$ cat config.mk
export PLATFORM = asap7
export DESIGN_NAME = deserializer
export DESIGN_NICKNAME = d
export VERILOG_FILES = /design/src/rtl/deserializer.sv
export SDC_FILE = /design/constraint.sdc
export NUM_CORES = 1
export LEC_CHECK = 0
export BUFFER_PORTS_ARGS = -buffer_cell BUFx2_ASAP7_75t_R
export CAP_MARGIN = 25
export CORE_UTILIZATION = 65
export CORNER = TC
export DETAILED_ROUTE_END_ITERATION = 16
export PLACE_DENSITY = 0.95
export SETUP_SLACK_MARGIN = 5.0
export SLEW_MARGIN = 5
export SYNTH_ARGS = -nofsm -noshare
export SYNTH_HDL_FRONTEND = slang
export SYNTH_SLANG_ARGS = --single-unit
$ cat constraint.sdc
# times in ps, capacitances in fF
create_clock -name clk_i -period 660 [get_ports clk_i]
set_clock_uncertainty 15 [all_clocks]
set_input_delay 66 -clock clk_i [delete_from_list [all_inputs] [get_ports clk_i]]
set_output_delay 66 -clock clk_i [all_outputs]
set_load 0.5 [all_outputs]
$ cat src/rtl/deserializer.sv
// Serial-to-parallel word recovery.
//
// A contiguous run of ser_data_val_i=1 cycles forms one word, collected MSB-first
// into a left-aligned shift register. A run that reaches DATA_W bits is emitted on
// the edge that samples its last bit. A run that stops early is emitted on the
// first idle edge if it holds at least 3 bits, and is silently dropped if it holds
// 1 or 2 bits. Every emitted word is qualified by a one-cycle deser_data_val_o strobe.
//
// Ports:
//   clk_i            - clock, rising-edge active
//   arst_n_i         - asynchronous active-low reset
//   ser_data_i       - serial data bit
//   ser_data_val_i   - qualifies ser_data_i
//   deser_data_o     - recovered word, MSB-first, left-aligned, unused LSBs zero
//   deser_data_mod_o - valid bit count of deser_data_o (0 means DATA_W bits)
//   deser_data_val_o - one-cycle strobe for deser_data_o / deser_data_mod_o
//   busy_o           - high while a word is being collected
//
// DATA_W is expected to be a power of two, at least 4, so that every partial
// count (3..DATA_W-1) fits in MOD_W bits.

module deserializer #(
  parameter int unsigned DATA_W = 16,
  parameter int unsigned MOD_W  = $clog2(DATA_W)
) (
  input  logic              clk_i,
  input  logic              arst_n_i,
  input  logic              ser_data_i,
  input  logic              ser_data_val_i,
  output logic [DATA_W-1:0] deser_data_o,
  output logic [MOD_W-1:0]  deser_data_mod_o,
  output logic              deser_data_val_o,
  output logic              busy_o
);

  // cnt spans 0..DATA_W
  localparam int unsigned CntW = $clog2(DATA_W + 1);
  localparam int unsigned IdxW = $clog2(DATA_W);

  localparam logic [CntW-1:0] LastCnt = CntW'(DATA_W - 1);
  localparam logic [CntW-1:0] MinCnt  = CntW'(3);
  localparam logic [IdxW-1:0] TopIdx  = IdxW'(DATA_W - 1);

  typedef enum logic [0:0] {
    StIdle,
    StRecv
  } state_e;

  state_e            state_q, state_d;
  logic [CntW-1:0]   cnt_q, cnt_d;
  logic [DATA_W-1:0] shreg_q, shreg_d;
  logic [DATA_W-1:0] data_q, data_d;
  logic [MOD_W-1:0]  mod_q, mod_d;
  logic              val_q, val_d;
  logic [IdxW-1:0]   bit_idx;

  // ---------------------------------------------------------------------------
  // FSM: state register
  // ---------------------------------------------------------------------------
  always_ff @(posedge clk_i or negedge arst_n_i) begin
    if (!arst_n_i) begin
      state_q <= StIdle;
    end else begin
      state_q <= state_d;
    end
  end

  // ---------------------------------------------------------------------------
  // FSM: next state
  // ---------------------------------------------------------------------------
  always_comb begin
    state_d = state_q;
    unique case (state_q)
      StIdle: begin
        if (ser_data_val_i) state_d = StRecv;
      end
      StRecv: begin
        // Leave on a gap, or on the bit that fills the word.
        if (!ser_data_val_i || (cnt_q == LastCnt)) state_d = StIdle;
      end
      default: state_d = StIdle;
    endcase
  end

  // ---------------------------------------------------------------------------
  // FSM: outputs
  // ---------------------------------------------------------------------------
  always_comb begin
    busy_o = (state_q == StRecv);
  end

  // ---------------------------------------------------------------------------
  // Datapath next state
  // ---------------------------------------------------------------------------
  always_comb begin
    cnt_d   = cnt_q;
    shreg_d = shreg_q;
    data_d  = data_q;
    mod_d   = mod_q;
    val_d   = 1'b0;
    // cnt bits already stored, so the next bit lands cnt places below the MSB.
    bit_idx = TopIdx - IdxW'(cnt_q);

    unique case (state_q)
      StIdle: begin
        if (ser_data_val_i) begin
          // Start of a word: drop whatever the previous word left behind.
          shreg_d             = '0;
          shreg_d[DATA_W-1]   = ser_data_i;
          cnt_d               = CntW'(1);
        end
      end
      StRecv: begin
        if (ser_data_val_i) begin
          shreg_d[bit_idx] = ser_data_i;
          if (cnt_q == LastCnt) begin
            // Full word: emit including the bit sampled on this edge.
            data_d = shreg_d;
            mod_d  = '0;
            val_d  = 1'b1;
            cnt_d  = '0;
          end else begin
            cnt_d = cnt_q + CntW'(1);
          end
        end else begin
          // Gap ends the run; runs of 1 or 2 bits are not legal words.
          if (cnt_q >= MinCnt) begin
            data_d = shreg_q;
            mod_d  = cnt_q[MOD_W-1:0];
            val_d  = 1'b1;
          end
          cnt_d = '0;
        end
      end
      default: begin
        cnt_d = '0;
      end
    endcase
  end

  // ---------------------------------------------------------------------------
  // Datapath registers
  // ---------------------------------------------------------------------------
  always_ff @(posedge clk_i or negedge arst_n_i) begin
    if (!arst_n_i) begin
      cnt_q   <= '0;
      shreg_q <= '0;
      data_q  <= '0;
      mod_q   <= '0;
      val_q   <= 1'b0;
    end else begin
      cnt_q   <= cnt_d;
      shreg_q <= shreg_d;
      data_q  <= data_d;
      mod_q   <= mod_d;
      val_q   <= val_d;
    end
  end

  assign deser_data_o     = data_q;
  assign deser_data_mod_o = mod_q;
  assign deser_data_val_o = val_q;

endmodule

; ---- Word level (Yosys, flattened, before mapping)
; Cells that the tools add are included.
[op_classes]
addsub = 2
multipliers = 0
div = 0
n_lt_le_gt_ge = 3
n_eq_ne = 4
shift = 0
n_mux = 23
n_bitwise = 1
n_reduce_logical = 6
[ops]
columns = operator, n
row1 = 16-bit 2-to-1 mux, 5
row2 = 16-bit case mux with 2 select lines, 1
row3 = 16-bit bitwise mux, 1
row4 = 5-bit 2-to-1 mux, 3
row5 = 4-bit 2-to-1 mux, 3
row6 = 5-bit case mux with 2 select lines, 1
row7 = 1-bit 2-to-1 mux, 7
row8 = "5-bit by 1-bit adder with 5-bit output, second input constant", 1
row9 = "5-bit by 4-bit equality test with 1-bit output, second input constant", 1
row10 = "5-bit by 2-bit >= comparator with 1-bit output, second input constant", 1
row11 = "4-bit by 5-bit less-than comparator with 1-bit output, second input constant", 1
row12 = 1-bit demux with 4-bit select, 1
row13 = "4-bit by 1-bit >= comparator with 1-bit output, second input constant", 1
row14 = "2-bit inequality test, second input constant", 2
row15 = "4-bit subtractor, first input constant", 1
row16 = 3-bit AND reduction, 1
row17 = "2-bit by 1-bit inequality test with 1-bit output, second input constant", 1
row18 = 1-bit case mux with 2 select lines, 1
row19 = 2-bit AND reduction, 1
row20 = 2-bit nonzero test, 1
row21 = 1-bit logical AND, 1
row22 = 1-bit zero test, 1
row23 = 1-bit logical OR, 1
row24 = 1-bit inverter, 1
[totals]
register_bits = 43
latch_bits = 0
mem_bits_rw = 0
romBits = 0
input_bits = 4
out_inout_bits = 22
elab_cells = 45
mem_count = 0

; ---- Depth between registers and ports, before layout
; Gate-level depths: netlist (run 1).
[logic_depth]
ltp_word = 8
depth_mapped = 7
mapped_depth_nobuf = 5

; ---- Least setup slack after synthesis (run 1)
; No wires, ideal clock.
[synth_path]
path_kind = reg-to-reg
startpoint = register cnt_q[0]
endpoint = register data_q[2], in the netlist deser_data_o[2]
setup_ps = 18.9
arrival_time_ps = 232.7
required_ps = 626.1
slack_ps = 393.4
path_stages_with_launch = 8
n_path_buf = 3
period_less_slack_ps = 266.6
cell_sequence = DFFASRHQNx1 BUFx6f NOR2x2 OA21x2 BUFx4f BUFx3 AO31x2 OA21x2
[synth_between]
elab_chain_len = 8
elab_cells_between_ends = 14
classes_between = add/sub (1) / order compare (3) / eq/ne (2) / mux (5) / reduce/logical (3)
[synth_lines]
columns = item, line_no
row1 = start: declaration, 50  ; logic [CntW-1:0] cnt_q, cnt_d;
row2 = start signal: assignment, 152  ; cnt_q <= cnt_d;
row3 = 4-bit subtractor, 102  ; bit_idx = TopIdx - IdxW'(cnt_q);
row4 = 4-bit by 5-bit less-than comparator with 1-bit output (implied by the code) / 4-bit by 1-bit >= comparator with 1-bit output (equally long branches), 115  ; shreg_d[bit_idx] = ser_data_i;
row5 = 1-bit logical AND (implied by the code), 115
row6 = 1-bit 2-to-1 mux (implied by the code), 115
row7 = 1-bit demux with 4-bit select, 115
row8 = 16-bit bitwise mux, 115
row9 = 16-bit 2-to-1 mux, 116  ; if (cnt_q == LastCnt) begin
row10 = 16-bit 2-to-1 mux, 114  ; if (ser_data_val_i) begin
row11 = end signal: assignment, 154  ; data_q <= data_d;
row12 = end: declaration, 52  ; logic [DATA_W-1:0] data_q, data_d;
; Several ways; a longest one is shown, not always the timed one. The select of a mux whose other input is x is not followed.
; A chain may end at the register's enable or synchronous reset.

; ---- Worst setup path in the final report (run 1)
[layout_path]
startpoint = register cnt_q[0]
endpoint = register mod_q[3], in the netlist deser_data_mod_o[3]
[layout_between]
elab_chain_len = 3
elab_cells_between_ends = 5
classes_between = order compare (1) / eq/ne (2) / reduce/logical (2)
[layout_lines]
columns = item, line_no
row1 = 5-bit by 2-bit >= comparator with 1-bit output / 5-bit by 4-bit equality test with 1-bit output (equally long branches), "127, 116"
row2 = 2-bit nonzero test (no line) / 2-bit by 1-bit inequality test with 1-bit output (equally long branches), -
row3 = 3-bit AND reduction (no line) (*), -
row4 = end signal: assignment, 155  ; mod_q <= mod_d;
row5 = end: declaration, 53  ; logic [MOD_W-1:0] mod_q, mod_d;
; Every way passes the cells marked *; elsewhere a longest branch is shown, timed or not.

==> results of run 1 <==
==> worst paths after layout <==
| path | from | end | slack [ps] | cells past startpoint |
|---|---|---|---|---|
| setup / recovery | cnt_q[0] | deser_data_mod_o[3] | 209 | 5 |
| setup reg to reg | cnt_q[0] | deser_data_mod_o[3] | 209 | 5 |
| hold reg to reg | deser_data_o[0] | deser_data_o[0] | 42 | 1 |
| hold / removal | arst_n_i | shreg_q[9] | 21 | 1 |
| min in group clk_i | ser_data_i | shreg_q[15] | 21 | 2 |
| max in group asynchronous | arst_n_i | shreg_q[3] | 564 | 1 |
==> kinds of logic (layout without fill, tap and decap cells) <==
kind of cell,Yosys count,after routing,share of synthesized area
xor+xnor,1,1,0.004025
buf+inv,62,69,0.09879
compound gates,92,92,0.3224
simple gates,67,67,0.1647
flops,43,43,0.4091
other cells,1,43,0.001098
==> layout make-up <==
class / count / area share
multi-input combinational: 160 / 0.4490
sequential: 43 / 0.3740
timing repair buffer: 26 / 0.04383
tie: 43 / 0.04316
tap: 56 / 0.03747
inverter: 35 / 0.03546
clock buffer: 6 / 0.01305
clock inverter: 2 / 0.004015
==> sequential cells by signal (all words and copies together) (netlist names) <==
signal	cells
cnt_q	5
busy_o	1
deser_data_o	16
deser_data_mod_o	4
deser_data_val_o	1
shreg_q	16
==> metrics by stage <==
stage                     setup WS [ps]  utilization  instances
after floorplan                   393.4            -        308
after global placement            222.4       0.7287        363
after detailed placement          211.6       0.7287        363
after CTS                         214.7       0.7413        371
after global routing              194.8       0.7413        371
final                             208.8       0.7413        371
==> layout by cell type (no fill, tap or decap), drive strengths merged, types with 2 or more instances in the layout <==
master,count
TIEHI,43
AO21,10
OR3,12
OR2,7
AND2,5
AOI21,2
OAI22,21
OAI21,11
DFFASRHQN,43
AND5,5
NAND2,7
OA22,8
INV,37
AO31,15
NOR2,4
BUF,32
AND3,10
OA21,18
AND4,15
AO32,5
==> worst reg2reg max path: cells and delay by family, from the launching register on <==
| kind | cells | stage delay, ps |
|---|---|---|
| buf+inv | 1 | 26 |
| compound gates | 1 | 16 |
| simple gates | 3 | 256 |
| flops | 1 | 121 |
==> routing by layer <==
metal	GRT usage	wire length, um
M7	0	0
M6	0	0
M5	0.03166	22
M4	0.02039	94
M3	0.1912	365
M2	0.2245	238
==> power groups by stage <==
stage	registers (mW)	clock network (mW)	logic (mW)
6_report	0.107	0.0423	0.101
3_3_place_gp	0.109	0	0.0987
4_1_cts	0.107	0.0423	0.101
5_1_grt	0.108	0.0443	0.106
2_1_floorplan	0.104	0	0.0799
3_5_place_dp	0.109	0	0.101
==> summary.md, run 1 <==
| Metric | Value |
|---|---|
| Status | finished, final reports clean |
| Power share of the clock group | 0.170 |
| Seq/Total Area, Yosys | 0.4091 |
| Ys flop type | DFFASRHQNx1 |
| Ports | 26 |
| Synth Cell Area | 39.85 um2 |
| Die Width | 9.829 um |
| Top post-synthesis cells by area | DFFASRHQNx1 (41%), AO31x2 (8.8%), OAI22x1 (7.7%) |
| Nets | 318 |
| Slew headroom | 0.3491 |
| Cell breakdown of the critical path | NOR2x2, OR3x1, NAND3x2, INVx2, OAI21x1 |
| Synth async-reset ratio | 1.000 |
| Setup TNS | 0 ps |
| Via-per-instance ratio | 7.291 |
| Synth Instances | 266 |
| First-pass GRT wire length | 1201 um |
| Placement Rows | 28 |
| Yosys top cell area share | 0.4091 |
| Critical path buffers and inverters | 1 |
| Remaining DRCs | 0 |
| CTS tree | done |
| Area Overhead vs Synth | 9.367% |
| Wirelength per Cell | 1.941 um |
| Tot Pwr | 0.2497 mW |
| Post-Syn Area per Cell | 0.1498 um2 |
| Buffers on Ports | 25 |
| Final min period | 451.2 ps |
| Crit-path max FO | 19 |
| Final Cell Area | 43.58 um2 |
| Remaining Overflow, GRT | 0 |
| Final wirelength | 720 um |
| Number of CTS-inserted buffers | 5 |
| Layout cell share with drive strength beyond 1 | 0.2921 |
| Net Sw Power | 0.08680 mW |
| Ys Warns | 1 |
| Crit end category | flip-flop |
| Htree depth | 2 |
| PwrDens | 5730 mW/mm2 |
| GRT Total Usage | 0.09552 |
| Placed cell area | 42.84 um2 |
| Tcrit/Tclk final | 0.6836 |
| Hold Buf Count CTS | 0 |
| HP Class | input port to async pin |
| Antenna cells | 0 |
| Largest net degree at the start of global routing | 44 |
| Antenna-violating nets left | 0 |
| CP required | 683 ps |
| Cell variety after synth | 31 |
| Full die area | 96.61 um2 |
| Core Area | 58.79 um2 |
| Register area | 16.30 um2 |
| Gate power share | 0.403 |
| Max-slew violation count | 0 |
| Clk slew on worst S/H paths | 43 ps |
| Vias | 2705 |
| Final setup fails | 0 |
| Worst VDD drop | 1.447 mV |
| Area leader, netlist | DFFASRHQNx1 |
| RSZ-0062 raised after global routing | false |
| Switch share | 0.3476 |
| DIE HEIGHT | 9.829 um |
| Post-CTS sizing | 0 |
| Worst skew pair latency | 56 ps |
| WHS | 21.09 ps |
| Post-CTS setup buffers | 0 |
| Final HPWL DP | 527.5 um |
| Dominant cell by count in the synthesized netlist | DFFASRHQNx1 |
| Post-synth top cells | DFFASRHQNx1 (43), INVx1 (34), OAI22x1 (21) |
| Placer Congestion | 0.5457 |
| Seq pwr share | 0.427 |
| MaxCap Viol Count | 0 |
| Worst path max stage delay | 121 ps |
| Arrival time at the worst endpoint | 474 ps |
| Hold Violations, Final | 0 |
| Footprint of the multi-input gates | 19.57 um2 |
| Startpoint types | flip-flop |
| #FFs+latches synth | 43 |
| Least-Margin Pin Slew | 208.3 ps |
| P_int | 0.1629 mW |
| Vias in the first global route | 2474 |
| Initial core utilization | 0.6778 |
| CTS sink count | 43 |
| Clk buf depth | 2 |
| Iteration count of the initial detailed-routing pass | 4 |
| Critical path type | flip-flop to flip-flop |
| CP top delay family | simple AND/OR/NAND/NOR gates |
| F_max | 2217 MHz |
| Initial DRC Count | 96 |
| CTS Root Cell | BUFx2 |
| Lkg Pwr | 27.05 nW |
| Critical-path top delay cell | DFFASRHQNx1 |
| Fill count | 277 |
Power figures use the tool's default switching activity.
==> run 2: changes to the inputs <==
--- a/config.mk
+++ b/config.mk
@@ -7,10 +7,10 @@
 export LEC_CHECK = 0
 export BUFFER_PORTS_ARGS = -buffer_cell BUFx2_ASAP7_75t_R
 export CAP_MARGIN = 25
-export CORE_UTILIZATION = 65
+export CORE_UTILIZATION = 60
 export CORNER = TC
 export DETAILED_ROUTE_END_ITERATION = 16
-export PLACE_DENSITY = 0.95
+export PLACE_DENSITY = 0.91
 export SETUP_SLACK_MARGIN = 5.0
 export SLEW_MARGIN = 5
 export SYNTH_ARGS = -nofsm -noshare
==> constraint.sdc (replaced) <==
# times in ps, capacitances in fF
create_clock -name clk_i -period 455 [get_ports clk_i]
set_clock_uncertainty 15 [all_clocks]
set_input_delay 45.5 -clock clk_i [delete_from_list [all_inputs] [get_ports clk_i]]
set_output_delay 45.5 -clock clk_i [all_outputs]
set_load 0.5 [all_outputs]
==> summary.md, run 2 (synthesis gave the netlist of run 1 again) <==
| Metric | Value |
|---|---|
| Worst VDD drop | 1.773 mV (+23%) |
| Critical path type | flip-flop to flip-flop |
| CP top delay family | flip-flops |
| WHS | 4.852 ps (-16.24 ps) |
| Final Cell Area | 43.96 um2 (+0.87%) |
| Power share of the clock group | 0.167 (-0.003) |
| Tot Pwr | 0.3603 mW (+44%) |
| Hold Violations, Final | 0 (unchanged) |
| Nets | 322 (+1.3%) |
| Clk slew on worst S/H paths | 39 ps (-3 ps) |
| Status | finished, final reports clean |
| Wirelength per Cell | 1.939 um (about the same) |
| Full die area | 103.0 um2 (+6.6%) |
| Placer Congestion | 0.5590 (+2.4%) |
| MaxCap Viol Count | 0 (unchanged) |
| Commonest cells after routing, fill and taps aside | DFFASRHQNx1 (43), TIEHIx1 (43), INVx1 (34) |
| CTS tree | done |
| Via-per-instance ratio | 7.294 (about the same) |
| GRT Total Usage | 0.09216 (-0.003367) |
| Vias in the first global route | 2480 (+0.24%) |
| Buffers on Ports | 25 (unchanged) |
| Crit end category | flip-flop |
| CP required | 476 ps (-207 ps) |
| Final min period | 391.3 ps (-59.90 ps) |
| Worst path max stage delay | 120 ps (about the same) |
| Gate power share | 0.408 (+0.005) |
| Ports | 26 (unchanged) |
| Switch share | 0.3396 (-0.008020) |
| Area Overhead vs Synth | 10.32% |
| Cell breakdown of the critical path | NOR2x2, OA21x2, NAND3x2, INVx2, OAI21x1 |
| Htree depth | 2 (unchanged) |
| Setup TNS | 0 ps (unchanged) |
| Final wirelength | 731 um (+1.5%) |
| Worst skew pair latency | 56 ps (about the same) |
| Least-Margin Pin Slew | 200.0 ps (-8.268 ps) |
| PwrDens | 8195 mW/mm2 (+43%) |
| CTS sink count | 43 (unchanged) |
| Final HPWL DP | 516.8 um (-2.0%) |
| Layout cell share with drive strength beyond 1 | 0.3009 (+0.008877) |
| F_max | 2556 MHz (+15%) |
| Number of CTS-inserted buffers | 5 (unchanged) |
| Crit-path max FO | 19 (unchanged) |
| Iteration count of the initial detailed-routing pass | 4 (unchanged) |
| Initial core utilization | 0.6283 (-0.04955) |
| Max-slew violation count | 0 (unchanged) |
| Placed cell area | 43.16 um2 (+0.75%) |
| P_int | 0.2379 mW (+46%) |
| Remaining DRCs | 0 (unchanged) |
| Initial DRC Count | 152 (+58%) |
| Die Width | 10.15 um (+3.3%) |
| HP Class | input port to async pin |
| CTS Root Cell | BUFx2 |
| Final setup fails | 0 (unchanged) |
| RSZ-0062 raised after global routing | false |
| Slew headroom | 0.3749 (+0.02584) |
| Critical-path top delay cell | DFFASRHQNx1 |
| Core Area | 63.42 um2 (+7.9%) |
| Critical path buffers and inverters | 1 (unchanged) |
| Antenna cells | 0 (unchanged) |
| Vias | 2750 (+1.7%) |
| Startpoint types | flip-flop |
| Net Sw Power | 0.1223 mW (+41%) |
| Placement Rows | 29 (+3.6%) |
| Clk buf depth | 2 (unchanged) |
| DIE HEIGHT | 10.15 um (+3.3%) |
| Lkg Pwr | 27.46 nW (+1.5%) |
| Tcrit/Tclk final | 0.8599 (+0.1763) |
| First-pass GRT wire length | 1199 um (-0.17%) |
| Seq pwr share | 0.425 (-0.002) |
| Largest net degree at the start of global routing | 44 (unchanged) |
| Antenna-violating nets left | 0 (unchanged) |
| Arrival time at the worst endpoint | 412 ps (-62 ps) |
| Remaining Overflow, GRT | 0 (unchanged) |
## run 2: layout make-up
type | count | area (um2)
Inverter | 35 | 1.545
Timing Repair Buffer | 30 | 2.245
Tap cell | 58 | 1.691
Multi-Input combinational cell | 160 | 19.57
Clock inverter | 1 | 0.08748
Clock buffer | 7 | 0.6415
Tie cell | 43 | 1.881
Fill cell | 298 | 19.46
Sequential cell | 43 | 16.30
## run 2: metrics by stage
step	instances	worst slack, ps	util
after CTS	376	70.60	0.6920
after detailed placement	368	72.09	0.6805
final	377	63.74	0.6931
after global placement	368	80.22	0.6805
after global routing	377	52.42	0.6931
after floorplan	308	188.4	-
## run 2: power by group through the flow
stage	clock, mW	sequential [mW]	combinational, mW
floorplan	0	0.151	0.116
global placement	0	0.156	0.145
detailed placement	0	0.157	0.147
CTS	0.0610	0.153	0.148
global route	0.0640	0.155	0.155
finish	0.0602	0.153	0.147
## run 2: timing repair
item | CTS | global route
setup buffers | 0 | 0
hold buffers | 0 | 1
hold endpoints to repair | 0 | 1
resized for setup | 0 | 0
## run 2: layer usage
metal  wire length, um  share of wire  track usage
M2                 251           0.34       0.2188
M4                  90           0.12      0.02352
M3                 372           0.51       0.1830
M6                   0              0            0
M7                   0              0            0
M5                  17          0.023      0.02494
## run 2: final timing paths
check,to,slack [ps],cells past startpoint,startpoint
min in group clk_i,shreg_q[15],21,3,ser_data_i
worst min-delay path,shreg_q[2],5,1,arst_n_i
worst min register to register,deser_data_mod_o[3],40,1,deser_data_mod_o[3]
worst max register to register,deser_data_mod_o[3],64,5,cnt_q[0]
worst max-delay path,deser_data_mod_o[3],64,5,cnt_q[0]
max in group asynchronous,deser_data_o[11],375,1,arst_n_i
## run 2: worst reg2reg max path: stages (launching register included)
cell and delay [ps]:
DFFASRHQNx1 120, NOR2x2 52, OA21x2 72, NAND3x2 72
INVx2 25, OAI21x1 16
==> run 3: changes to the inputs <==
--- a/config.mk
+++ b/config.mk
@@ -5,6 +5,7 @@
 export SDC_FILE = /design/constraint.sdc
 export NUM_CORES = 1
 export LEC_CHECK = 0
+export ABC_AREA = 1
 export BUFFER_PORTS_ARGS = -buffer_cell BUFx2_ASAP7_75t_R
 export CAP_MARGIN = 25
 export CORE_UTILIZATION = 60
==> summary.md, run 3 <==
| Metric | Value |
|---|---|
| Tot Pwr | 0.2476 mW (-31%) |
| Status | finished, final reports clean |
| Seq/Total Area, Yosys | 0.4169 (+0.007779) |
| Vias in the first global route | 2463 (-0.69%) |
| Yosys top cell area share | 0.4169 (+0.007779) |
| CTS tree | done |
| Most common cell on crit path | OAI21x1 |
| F_max | 2838 MHz (+11%) |
| Clk slew on worst S/H paths | 38 ps (about the same) |
| Via-per-instance ratio | 6.334 (-13%) |
| Startpoint types | flip-flop |
| Clk buf depth | 2 (unchanged) |
| Placement Rows | 29 (unchanged) |
| Fill count | 317 (+6.4%) |
| Ys Warns | 1 (unchanged) |
| Antenna cells | 0 (unchanged) |
| Ports | 26 (unchanged) |
| Max-slew violation count | 0 (unchanged) |
| Final wirelength | 670 um (-8.3%) |
| Footprint of the multi-input gates | 19.03 um2 (-2.8%) |
| Final setup fails | 0 (unchanged) |
| Post-Syn Area per Cell | 0.1382 um2 (-7.8%) |
| Htree depth | 2 (unchanged) |
| Lkg Pwr | 28.20 nW (+2.7%) |
| Final HPWL DP | 483.7 um (-6.4%) |
| Vias | 2540 (-7.6%) |
| Placer Congestion | 0.5128 (-8.3%) |
| Worst path max stage delay | 99 ps (-21 ps) |
| M3 routed WL | 344 um (-7.5%) |
| Antenna-violating nets left | 0 (unchanged) |
| Area Overhead vs Synth | 12.08% |
| Crit-path max FO | 21 (+2) |
| CP required | 476 ps (about the same) |
| Register area | 16.30 um2 (unchanged) |
| M2 WL | 230 um (-8.4%) |
| Commonest cells after routing, fill and taps aside | AOI21x1 (49), INVx1 (46), DFFASRHQNx1 (43), TIEHIx1 (43), BUFx2 (32) |
| Critical path buffers and inverters | 0 (-1) |
| Post-CTS setup buffers | 0 (unchanged) |
| Layout cell share with drive strength beyond 1 | 0.1312 (-0.1697) |
| Number of CTS-inserted buffers | 5 (unchanged) |
| Critical path type | flip-flop to flip-flop |
| Top post-synthesis cells by area | DFFASRHQNx1 (42%), AOI21x1 (15%), OAI21x1 (7.5%) |
| Core Area | 63.00 um2 (-0.67%) |
| Remaining Overflow, GRT | 0 (unchanged) |
| #FFs+latches synth | 43 (unchanged) |
| Post-CTS sizing | 0 (unchanged) |
| Synth async-reset ratio | 1.000 (unchanged) |
| M4 WL | 76 um (-16%) |
| FF-to-FF End | deser_data_mod_o[0] |
| CTS Root Cell | BUFx2 |
| Largest net degree at the start of global routing | 44 (unchanged) |
| Post-synth top cells | AOI21x1 (49), INVx1 (46), DFFASRHQNx1 (43) |
| Cell breakdown of the critical path | NOR2x2, NAND2x2, OAI21x1, AND2x4, OAI21x1 |
| Crit end category | flip-flop |
| Critical-path top delay cell | DFFASRHQNx1 |
| Buffers on Ports | 25 (unchanged) |
| Initial core utilization | 0.6207 (-0.007575) |
| FF-to-FF Start | cnt_q[0] |
| HP Class | input port to async pin |
| Initial DRC Count | 64 (-58%) |
| Final min period | 352.3 ps (-38.95 ps) |
| MaxCap Viol Count | 0 (unchanged) |
| Remaining DRCs | 0 (unchanged) |
| Least-Margin Pin Slew | 192.3 ps (-7.724 ps) |
| PwrDens | 5650 mW/mm2 (-31%) |
| Worst skew pair latency | 55 ps (about the same) |
| Nets | 346 (+7.5%) |
| Wirelength per Cell | 1.671 um (-14%) |
| Reg2reg setup slack | 103 ps (+39 ps) |
| Hold Violations, Final | 0 (unchanged) |
| Iteration count of the initial detailed-routing pass | 4 (unchanged) |
| Slew headroom | 0.3990 (+0.02414) |
| Full die area | 101.4 um2 (-1.5%) |
| Area leader, netlist | DFFASRHQNx1 |
| GRT Total Usage | 0.08934 (-0.002816) |
| Synth Cell Area | 39.10 um2 (-1.9%) |
| Hold Buf Count CTS | 0 (unchanged) |
| First-pass GRT wire length | 1149 um (-4.2%) |
| Dominant cell by count in the synthesized netlist | AOI21x1 |
| RSZ-0062 raised after global routing | false |
| CTS sink count | 43 (unchanged) |
| CP top delay family | simple AND/OR/NAND/NOR gates |
| Die Width | 10.07 um (-0.76%) |
| Synth Instances | 283 (+6.4%) |
| Cell variety after synth | 21 (-32%) |
| Tcrit/Tclk final | 0.7743 (-0.08561) |
| Commonest non-fill, non-tap cell in the layout | AOI21x1 |
| Ys flop type | DFFASRHQNx1 |
| DIE HEIGHT | 10.07 um (-0.76%) |
| R2R depth | 5 (unchanged) |
| Setup TNS | 0 ps (unchanged) |
| Worst VDD drop | 1.242 mV (-30%) |
| Arrival time at the worst endpoint | 373 ps (-39 ps) |
-- run 3: per-layer routing --
| metal | share of wire | GRT usage | vias to the layer above |
|---|---|---|---|
| M1 | - | - | 977 |
| M2 | 0.34 | 0.1990 | 1385 |
| M7 | 0 | 0 | - |
| M3 | 0.51 | 0.1842 | 155 |
| M4 | 0.11 | 0.02636 | 23 |
| M5 | 0.028 | 0.02578 | 0 |
| M6 | 0 | 0 | 0 |
-- run 3: logic make-up (layout without fill, tap and decap cells) --
family,count (synthesis),after routing,synth area share
xor gates and xnor gates,1,1,0.004101
buffers and inverters,64,82,0.09545
DFF,43,43,0.4169
and+or+nand+nor,76,76,0.2040
AOI/OAI and AO/OA,98,98,0.2785
other,1,43,0.001119
-- run 3: power breakdown --
group,internal [mW],switching [mW],leakage [nW]
Clock,0.0247,0.0360,0.784
Combinational,0.0285,0.0521,20.6
Sequential,0.0981,0.00821,6.85
Total,0.151,0.0963,28.2
-- run 3: worst max path at each step --
stage	startpoint	end	slack, ps	cells after the start
floorplan	cnt_q[0]	deser_data_o[10]	198	7
global placement	ser_data_val_i	deser_data_mod_o[0]	100	5
detailed placement	ser_data_val_i	deser_data_mod_o[0]	91	5
CTS	cnt_q[0]	deser_data_mod_o[1]	105	5
global route	cnt_q[0]	deser_data_mod_o[0]	91	5
finish	cnt_q[0]	deser_data_mod_o[0]	103	5
-- run 3: stage by stage --
step | hold WS (ps) | cell area (um2) | instances | setup slack, ps | utilization
3_3_place_gp | 41.67 | 43.11 | 393 | 99.88 | 0.6843
6_report | 5.969 | 43.83 | 401 | 102.7 | 0.6957
4_1_cts | 9.166 | 43.83 | 401 | 105.4 | 0.6957
5_1_grt | 10.70 | 43.83 | 401 | 91.49 | 0.6957
2_1_floorplan | 9.337 | 40.94 | 325 | 198.4 | -
3_5_place_dp | 43.20 | 43.11 | 393 | 91.10 | 0.6843
-- run 3: area by class of cell --
cell class,instances,share of cell area
sequential,43,0.3719
timing repair buffer,28,0.05023
clock buffer,8,0.01630
tap,58,0.03859
multi-input combinational,175,0.4341
tie,43,0.04291
inverter,46,0.04591
